## src/rtl/cascade_cmp_seq.sv

```systemverilog
// Multi-word magnitude comparator streamed MSW first, with cascade inputs.
// Define CMP_SIGNED_EN to treat the most significant word as two's complement.
module cascade_cmp_seq #(
    parameter int N     = 4,
    parameter int WORDS = 4
) (
    input  logic         clk,
    input  logic         rst_n,
    input  logic         in_valid,
    output logic         in_ready,
    input  logic         first,
    input  logic [N-1:0] a,
    input  logic [N-1:0] b,
    input  logic         Iagtb,
    input  logic         Iaeqb,
    input  logic         Ialtb,
    output logic         cgt,
    output logic         clt,
    output logic         ceq,
    output logic         out_valid,
    input  logic         out_ready,
    output logic         Oagtb,
    output logic         Oaeqb,
    output logic         Oaltb
);

    localparam int CW = $clog2(WORDS + 1);
    localparam logic [CW-1:0] LAST = CW'(WORDS);

    typedef enum logic [1:0] {IDLE, CMP, DONE} state_t;
    typedef enum logic [1:0] {UND, GT, LT} dec_t;

    state_t        state_q, state_d;
    dec_t          dec_q, dec_d, dec_base;
    logic [CW-1:0] cnt_q, cnt_d, cnt_new;
    logic [2:0]    res_q, res_d;
    logic          accept;
    logic          start;

    assign ceq = (a == b);

`ifdef CMP_SIGNED_EN
    // MSW is signed; it is the beat that starts a pair
    logic sgn;
    assign sgn = (state_q == IDLE) || first;
    assign cgt = sgn ? ($signed(a) > $signed(b)) : (a > b);
`else
    assign cgt = (a > b);
`endif

    assign clt = !cgt && !ceq;

    assign in_ready  = (state_q != DONE);
    assign out_valid = (state_q == DONE);
    assign accept    = in_valid && in_ready;
    assign start     = (state_q == IDLE) || first;
    assign {Oagtb, Oaeqb, Oaltb} = res_q;

    always_comb begin
        state_d  = state_q;
        dec_d    = dec_q;
        cnt_d    = cnt_q;
        res_d    = res_q;
        dec_base = start ? UND : dec_q;
        cnt_new  = start ? CW'(1) : cnt_q + CW'(1);
        if (accept) begin
            dec_d = dec_base;
            if (dec_base == UND && !ceq)
                dec_d = cgt ? GT : LT;
            cnt_d = cnt_new;
            if (cnt_new == LAST) begin
                state_d = DONE;
                unique case (dec_d)
                    GT:      res_d = 3'b100;
                    LT:      res_d = 3'b001;
                    default: res_d = Iaeqb ? 3'b010 : {Iagtb, 1'b0, Ialtb};
                endcase
            end else begin
                state_d = CMP;
            end
        end else if (state_q == DONE && out_ready) begin
            state_d = IDLE;
            cnt_d   = '0;
            dec_d   = UND;
        end
    end

    always_ff @(posedge clk or negedge rst_n) begin
        if (!rst_n) begin
            state_q <= IDLE;
            dec_q   <= UND;
            cnt_q   <= '0;
            res_q   <= 3'b000;
        end else begin
            state_q <= state_d;
            dec_q   <= dec_d;
            cnt_q   <= cnt_d;
            res_q   <= res_d;
        end
    end

endmodule

```

## config.mk

```make
export PLATFORM = ihp-sg13g2
export DESIGN_NAME = cascade_cmp_seq
export DESIGN_NICKNAME = d
export VERILOG_FILES = /design/src/rtl/cascade_cmp_seq.sv
export SDC_FILE = /design/constraint.sdc
export NUM_CORES = 1
export LEC_CHECK = 0
export BUFFER_PORTS_ARGS = -buffer_cell sg13g2_buf_2
export CORE_MARGIN = 35
export CORE_UTILIZATION = 25
export DETAILED_ROUTE_END_ITERATION = 8
export PLACE_DENSITY = 0.49
export SYNTH_ARGS = -nofsm -noshare
export SYNTH_HDL_FRONTEND = slang
export SYNTH_SLANG_ARGS = --single-unit
export TNS_END_PERCENT = 30
```

## constraint.sdc

```tcl
create_clock -name clk -period 1 [get_ports clk]
set_input_delay 0.2 -clock clk [delete_from_list [all_inputs] [get_ports clk]]
set_output_delay 0.2 -clock clk [all_outputs]
set_load 0.1 [all_outputs]
```

==> flow_metrics.tcl, run 1 <==
set metrics [dict create \
    status "finished, violations left" \
    violations "setup timing" \
    drv_fanout 0 \
    fmaxAchievable_mhz 906 \
    wl_per_cell_um 24.2 \
    htreeDepth 1 \
    finalWirelength_mm 3.03 \
    clk_path_buf_depth 2 \
    postLayoutCellArea_um2 1860 \
    worst_path_max_delay_cell "nor4_2" \
    finalCritPeriodShare_pct 110 \
    nets 143 \
    io_pins 24 \
    synth.ff_latch_count 10 \
    cts_num_sinks 10 \
    postSynthCellCount 77 \
    dp_hpwl_mm 2.51 \
    grt_pass1_wl_mm 4.55 \
    r2r_setup_slack_ns 0.05 \
    fin_skew_ns 0.00245 \
    cp_common_cell "buf_16" \
    netlist-cell-type-count 22 \
    first_iter_violations 23 \
    r2r_start "state_q[0]" \
    dieHeight_um 138 \
    critPathLaunchType "input port" \
    drt_first_pass_iters 4 \
    port_buffers 23 \
    critPathKind "input port to output pin" \
    crit_fanout 3 \
    grt-ovfl-total 0 \
    hold_violations 0 \
    area_delta_synth_final_pct 63.0 \
    numCtsBuffers 3 \
    synth_nets 93 \
    antenna_cells 0 \
    startpoint "b[1]" \
    fp-row-count 17 \
    hold_path_startpoint "Iaeqb" \
    dp_slack_ns -0.194 \
    yosysWarnings 1 \
    clock_latency_ns 0.16 \
    period_needed_ns 1.10 \
    crit_chain "buf_16 -> xor2_1 -> nor4_2 -> and2_2 -> nor2_2 -> buf_16" \
    die_area_um2 18900 \
    tap_cells 0 \
    cp.required_ns 0.80 \
    drive_gt1_share_pct 32.8 \
    tns_ns -0.412 \
    place_area_um2 1580 \
    grt_max_degree 8 \
    rsz0062_at_grt "yes" \
    cap_violations 0 \
    via_per_inst 5.29 \
    drv_slew 0 \
    worst_pin_slew_ns 0.223 \
    coreArea_um2 4320 \
    grt_pass1_vias 704 \
    worst-path-buf-inv 2 \
    p_leak_nw 169 \
    peakVddDrop_mv 3.25 \
    end_kind "output pin" \
    setup_ws_ns -0.104 \
    syn-mean-instance-area_um2 14.8 \
    setup_violations 6 \
    antenna_found_initial 0 \
    cpLargestDelayFamily "simple AND/OR/NAND/NOR gates" \
    grt_usage_pct 2.19 \
    place_congestion 0.532 \
    seqCellArea_um2 490 \
    power_density_nw_per_um2 746 \
    synth_area_um2 1140 \
    drc 0 \
    slew_headroom_pct 91.1 \
    die_x_um 138 \
    min_path_type "input port to register" \
    root_buffer "buf_2" \
    cp.arrival_ns 0.90 \
    cpPeakStageDelay_ns 0.20 \
    start_util_pct 26.5 \
    postRouteAntennaNets 0 \
    cts_tree "done" \
    multiInputGateArea_um2 640 \
    ys_seq_area_share_pct 42.9 \
    finalNonFillerCells 125 \
    num-fill-cells 271 \
    dpl.cell_count 114 \
    clk_pin_slew_ns 0.05 \
    vias 661 \
]
## final timing paths
path / endpoint / depth (start not counted)
max: cgt / 6
min: res_q[1] / 3
max reg2reg: res_q[1] / 5
min reg2reg: res_q[1] / 2
max in group asynchronous: res_q[2] / 2
min in group asynchronous: cnt_q[0] / 1
## cell usage after synthesis
cell / count / share of area, %
dfrbpq_1: 10 / 43
o21ai_1: 9 / 7.1
nor2_1: 7 / 4.4
inv_1: 6 / 2.9
nand2b_1: 6 / 4.8
nor2b_1: 6 / 4.8
a21oi_1: 5 / 4.0
nand2_1: 5 / 3.2
nand3b_1: 3 / 3.3
nor3_1: 3 / 2.4
xor2_1: 3 / 3.8
a21o_1: 2 / 2.2
and2_1: 2 / 1.6
nor4_2: 2 / 3.8
a21oi_2: 1 / 1.3
a221oi_1: 1 / 1.3
and3_1: 1 / 1.1
nand2b_2: 1 / 1.3
nand3_1: 1 / 0.79
nor3_2: 1 / 1.4
nor4_1: 1 / 0.95
or2_1: 1 / 0.79
## routing by layer
layer / vias to the layer above / GRT usage [%] / wire (um) / share of wire [%]
Metal1: 371 / - / - / -
Metal2: 276 / 4.70 / 1450 / 48
Metal3: 14 / 4.04 / 1530 / 51
Metal4: 0 / 0.0692 / 44 / 1.5
Metal5: - / 0 / 0 / 0
## placed cells by master, fill, tap and decap left out, drive strengths merged, types with 3 or more instances in the layout
cell / synthesis / routed
xor2: 3 / 3
nor3: 4 / 4
inv: 6 / 6
nor4: 3 / 3
nor2: 7 / 7
buf: 0 / 48
nand3b: 3 / 3
a21oi: 6 / 6
o21ai: 9 / 9
nor2b: 6 / 6
dfrbpq: 10 / 10
nand2b: 7 / 7
nand2: 5 / 5
## sequential cells by signal, summed over array words and instances (netlist names)
register and cells:
cnt_q 3, dec_q 2, res_q 3, state_q 2
## report_power, final
group / internal [mW] / total (mW) / switching (mW)
Clock: 0.0597 / 0.140 / 0.0801
Combinational: 0.219 / 0.540 / 0.321
Sequential: 0.667 / 0.710 / 0.0422
Total: 0.946 / 1.39 / 0.444
## worst min-delay path, delay by kind of cell
| kind | cells | cell delay (ns) |
|---|---|---|
| buffers and inverters | 1 | 0.07 |
| AO/OA/AOI/OAI | 1 | 0.05 |
| AND/OR/NAND/NOR | 1 | 0.03 |
## what timing repair did
action | 4_1_cts | 5_1_grt
setup buffers | 6 | 2
resized for setup | 8 | 9
hold buffers | 0 | 0
pin swaps | 6 | 7
endpoints found under the setup margin | 4 | 8
## cells by family after synthesis
family | share of synthesized area [%]
and+or+nand+nor | 34.6
buffers and inverters | 2.86
AOI/OAI and AO/OA | 15.9
DFF | 42.9
xor gates and xnor gates | 3.81
## final cells by class
cell class | count | area share, %
multi-input combinational | 61 | 34.4
timing repair buffer | 45 | 35.8
sequential | 10 | 26.3
clock buffer | 3 | 1.46
inverter | 6 | 2.04
## through the flow
stage / total power [mW] / utilization [%] / hold slack (ns)
CTS: 1.39 / 40.8 / 0.213
floorplan: 1.04 / - / 0.273
global route: 1.45 / 43.2 / 0.222
finish: 1.39 / 43.2 / 0.227
global placement: 1.22 / 36.6 / 0.279
detailed placement: 1.22 / 36.6 / 0.284
No activity file was read; power rests on OpenSTA's default activity.
==> run 2, diff against run 1 <==
--- a/config.mk
+++ b/config.mk
@@ -5,11 +5,12 @@
 export SDC_FILE = /design/constraint.sdc
 export NUM_CORES = 1
 export LEC_CHECK = 0
+export ABC_AREA = 1
 export BUFFER_PORTS_ARGS = -buffer_cell sg13g2_buf_2
 export CORE_MARGIN = 35
 export CORE_UTILIZATION = 25
 export DETAILED_ROUTE_END_ITERATION = 8
-export PLACE_DENSITY = 0.49
+export PLACE_DENSITY = 0.48
 export SYNTH_ARGS = -nofsm -noshare
 export SYNTH_HDL_FRONTEND = slang
 export SYNTH_SLANG_ARGS = --single-unit
==> flow_metrics.tcl, run 2 <==
set metrics [dict create \
    htreeDepth 1 \
    end_kind "output pin" \
    drv_fanout 0 \
    rsz0062_at_grt "yes" \
    cpPeakStageDelay_ns 0.13 \
    nets 164 \
    fp-row-count 18 \
    drt_first_pass_iters 4 \
    critPathKind "input port to output pin" \
    postRouteAntennaNets 0 \
    netlist-cell-type-count 21 \
    peakVddDrop_mv 2.30 \
    crit_chain "buf_16 -> xnor2_1 -> nand2_2 -> buf_1 -> nor3_2 -> buf_16" \
    syn-mean-instance-area_um2 12.7 \
    yosysWarnings 1 \
    grt_pass1_wl_mm 4.65 \
    finalCritPeriodShare_pct 102 \
    ys.flop_type "dfrbpq_1" \
    synth_comb_area_leader "simple AND/OR/NAND/NOR gates" \
    synth.ff_latch_count 10 \
    period_needed_ns 1.02 \
    antenna_found_initial 0 \
    io_pins 24 \
    dpl.cell_count 139 \
    die_area_um2 20000 \
    synth_nets 116 \
    cap_violations 0 \
    synth_area_um2 1270 \
    synthSimpleGateAreaFrac_pct 39.3 \
    crit_fanout 3 \
    synth_common_cells "nand2_1 (28), inv_1 (12), dfrbpq_1 (10), nor2_1 (7)" \
    hold_violations 0 \
    tns_ns -0.0352 \
    clk_path_buf_depth 2 \
    drive_gt1_share_pct 41.8 \
    finalNonFillerCells 146 \
    port_buffers 23 \
    synth_largest_area_cell "dfrbpq_1" \
    min_path_type "input port to async pin" \
    cp.required_ns 0.80 \
    cp.arrival_ns 0.82 \
    fin_skew_ns 0.00211 \
    grt_max_degree 8 \
    post-synth-top-count-cell "nand2_1" \
    violations "setup timing" \
    clk_pin_slew_ns 0.04 \
    synth_compound_area_share_pct 10.8 \
    dieHeight_um 141 \
    ctsHoldBuffers 0 \
    setup_violations 3 \
    drc 0 \
    start_util_pct 26.4 \
    dp_hpwl_mm 2.50 \
    cts_num_sinks 10 \
    postSynthCellCount 100 \
    finalWirelength_mm 2.97 \
    critPathLaunchType "input port" \
    clock_latency_ns 0.16 \
    via_per_inst 4.71 \
    drv_slew 0 \
    regToRegEndpoint "res_q[0]" \
    coreArea_um2 4830 \
    synth-xor-area-share_pct 4.56 \
    die_x_um 141 \
    root_buffer "buf_4" \
    synth_top_area_share_pct 38.5 \
    place_area_um2 1750 \
    numCtsBuffers 3 \
    first_iter_violations 15 \
    grt_pass1_vias 751 \
    top_regs "cnt_q x3, res_q x3" \
    ys_seq_area_share_pct 38.5 \
    p_leak_nw 191 \
    rr_worst_depth 8 \
    cts_tree "done" \
    postLayoutCellArea_um2 2000 \
    synth.area.top_cells "dfrbpq_1 (38%), nand2_1 (16%), inv_1 (5.1%)" \
    power_density_nw_per_um2 732 \
    antenna_cells 0 \
    final_common_cell "nand2_1" \
    most-common-layout-cells "nand2_1 (24), buf_1 (16), buf_2 (15)" \
    grt_usage_pct 2.09 \
    setup_ws_ns -0.0202 \
    place_congestion 0.511 \
    status "finished, violations left" \
    tap_cells 0 \
    vias 687 \
    worst_pin_slew_ns 0.220 \
    worst_path_max_delay_cell "nor3_2" \
    synthMuxAreaShare_pct 0 \
    slew_headroom_pct 91.2 \
    r2r_start "state_q[0]" \
    wl_per_cell_um 20.4 \
    fmaxAchievable_mhz 980 \
    r2r_setup_slack_ns 0.03 \
    area_delta_synth_final_pct 57.4 \
    cp_common_cell "buf_16" \
    grt-ovfl-total 0 \
]
[run 2: how the worst max path moves through the flow]
stage,to,cells past startpoint,start,slack (ns)
2_1_floorplan,res_q[2],9,state_q[1],-0.29
3_3_place_gp,res_q[0],11,a[3],-0.06
4_1_cts,ceq,6,b[2],-0.06
3_5_place_dp,res_q[1],10,a[2],-0.08
5_1_grt,ceq,6,a[2],-0.07
6_report,ceq,6,a[2],-0.02
[run 2: where the power goes]
group          internal [mW]  switching (mW)
combinational          0.217           0.380
clock                  0.110          0.0784
sequential             0.655          0.0281
total                  0.982           0.487
[run 2: final cells by class]
class | instances | area (um^2)
Sequential cell | 10 | 490
Clock buffer | 3 | 43.5
Multi-Input combinational cell | 75 | 737
Fill cell | 318 | 2830
Inverter | 15 | 96.2
Timing Repair Buffer | 43 | 639
[run 2: critical path: cells and delay by family]
kind | cells | cell delay, ns
simple gates | 2 | 0.23
xor+xnor | 1 | 0.12
buf+inv | 3 | 0.28
[run 2: logic make-up after synthesis]
| family | Yosys count |
|---|---|
| and+or+nand+nor | 58 |
| AOI/OAI and AO/OA | 13 |
| xor gates and xnor gates | 4 |
| DFF | 10 |
| buffers and inverters | 15 |
[run 2: layer usage]
layer   vias up  track usage (%)  routed length, um  share of wire (%)
Metal4        0                0                 15               0.50
Metal1      410                -                  -                  -
Metal3        4             3.37               1220                 41
Metal2      273             5.16               1740                 58
Metal5        -                0                  0                  0
[run 2: through the flow]
stage	worst slack [ns]	util, %	power [mW]	hold WS (ns)
after floorplan	-0.286	-	1.06	0.266
after CTS	-0.0554	39.5	1.47	0.267
after detailed placement	-0.0792	36.2	1.25	0.282
after global routing	-0.0736	41.5	1.54	0.266
final	-0.0202	41.5	1.47	0.263
after global placement	-0.0604	36.2	1.25	0.281
[run 2: timing repair]
| item | CTS | global route |
|---|---|---|
| setup buffers | 1 | 3 |
| pin swaps | 4 | 8 |
| resized for setup | 8 | 8 |
| setup endpoints to repair | 5 | 12 |
==> run 3, diff against run 2 <==
--- a/config.mk
+++ b/config.mk
@@ -11,6 +11,7 @@
 export CORE_UTILIZATION = 25
 export DETAILED_ROUTE_END_ITERATION = 8
 export PLACE_DENSITY = 0.48
+export SKIP_CTS_REPAIR_TIMING = 1
 export SYNTH_ARGS = -nofsm -noshare
 export SYNTH_HDL_FRONTEND = slang
 export SYNTH_SLANG_ARGS = --single-unit
==> flow_metrics.tcl, run 3 (synthesis gave the netlist of run 2 again) <==
set metrics [dict create \
    drv_fanout 0 \
    fmaxAchievable_mhz 962 \
    coreArea_um2 4830 \
    antenna_found_initial 0 \
    critPathKind "input port to output pin" \
    area_delta_synth_final_pct 56.3 \
    fin_util_pct 41.2 \
    grt-ovfl-total 0 \
    cp.arrival_ns 0.84 \
    end_kind "output pin" \
    violations "setup timing" \
    finalCritPeriodShare_pct 104 \
    die_x_um 141 \
    cap_violations 0 \
    cp.required_ns 0.80 \
    grt_max_degree 8 \
    hold_violations 0 \
    drive_gt1_share_pct 43.5 \
    cts_num_sinks 10 \
    whs_ns 0.266 \
    fp-row-count 18 \
    status "finished, violations left" \
    dr_wl_metal4_um 16 \
    cts_tree "done" \
    crit_fanout 3 \
    clk_pin_slew_ns 0.04 \
    dieHeight_um 141 \
    postRouteAntennaNets 0 \
    start_util_pct 26.4 \
    grt_pass1_vias 734 \
    p_leak_nw 190 \
    root_buffer "buf_4" \
    final_common_cell "nand2_1" \
    metal2_length_mm 1.72 \
    first_iter_violations 10 \
    highest_layer "Metal4" \
    numCtsBuffers 3 \
    clk_path_buf_depth 2 \
    power_density_nw_per_um2 738 \
    setup_ws_ns -0.0396 \
    min_path_type "input port to async pin" \
    vias 687 \
    dp_hpwl_mm 2.50 \
    drt_first_pass_iters 4 \
    grt_pass1_wl_mm 4.46 \
    die_area_um2 20000 \
    worst_pin_slew_ns 0.219 \
    via_per_inst 4.67 \
    drv_slew 0 \
    route.metal3.wl_mm 1.20 \
    most-common-layout-cells "nand2_1 (23), buf_1 (16), buf_2 (15)" \
    fin_skew_ns 0.00180 \
    setup_violations 3 \
    port_buffers 23 \
    rr_worst_depth 8 \
    htreeDepth 1 \
    nets 165 \
    clock_latency_ns 0.16 \
    io_pins 24 \
    grt_usage_pct 2.01 \
    antenna_cells 0 \
    peakVddDrop_mv 2.30 \
    place_area_um2 1750 \
    place_congestion 0.511 \
    top_regs "cnt_q x3, res_q x3" \
    tap_cells 0 \
    rsz0062_at_grt "yes" \
    total_power_mw 1.47 \
    slew_headroom_pct 91.3 \
    period_needed_ns 1.04 \
    wl_per_cell_um 20.0 \
    drc 0 \
    critPathLaunchType "input port" \
    postLayoutCellArea_um2 1990 \
    finalWirelength_mm 2.94 \
]
[run 3: cell types whose count changed in the layout (fill, tap and decap cells not counted), sizes merged]
cell and delta:
buf +1
[run 3: metrics by stage]
stage                     TNS, ns  worst slack, ns  instances
after global placement     -0.290          -0.0604        139
after global routing       -0.523          -0.0959        147
after floorplan             -2.84           -0.286        100
after CTS                  -0.189          -0.0625        142
final                      -0.106          -0.0396        147
after detailed placement   -0.420          -0.0792        139
[run 3: final timing paths]
| check | slack (ns) | from | end |
|---|---|---|---|
| worst min register to register | 0.29 | dec_q[0] | dec_q[0] |
| worst min-delay path | 0.27 | rst_n | cnt_q[0] |
| max in group asynchronous | 0.53 | rst_n | res_q[2] |
| min in group clk | 0.29 | Iagtb | res_q[2] |
| worst max-delay path | -0.04 | a[3] | ceq |
| worst max register to register | 0.03 | state_q[0] | res_q[0] |
[run 3: final cells by class]
cell class | instances | area, um^2
inverter | 15 | 98.0
fill | 323 | 2840
sequential | 10 | 490
multi-input combinational | 75 | 740
timing repair buffer | 44 | 619
clock buffer | 3 | 43.5
[run 3: routing by layer]
layer,GRT usage (%),vias to the layer above
Metal1,-,413
Metal2,4.89,270
Metal3,3.30,4
Metal4,0,0
Metal5,0,-
[run 3: report_power, final]
group	total (mW)	switching [mW]	internal, mW
logic	0.597	0.381	0.216
registers	0.683	0.0280	0.655
clock network	0.189	0.0787	0.110
total	1.47	0.488	0.980
[run 3: worst max-delay path, stage by stage]
cell and delay (ns):
buf_8 0.06, xnor2_1 0.12, nand2_2 0.09, buf_2 0.09
nor3_2 0.15, buf_16 0.13
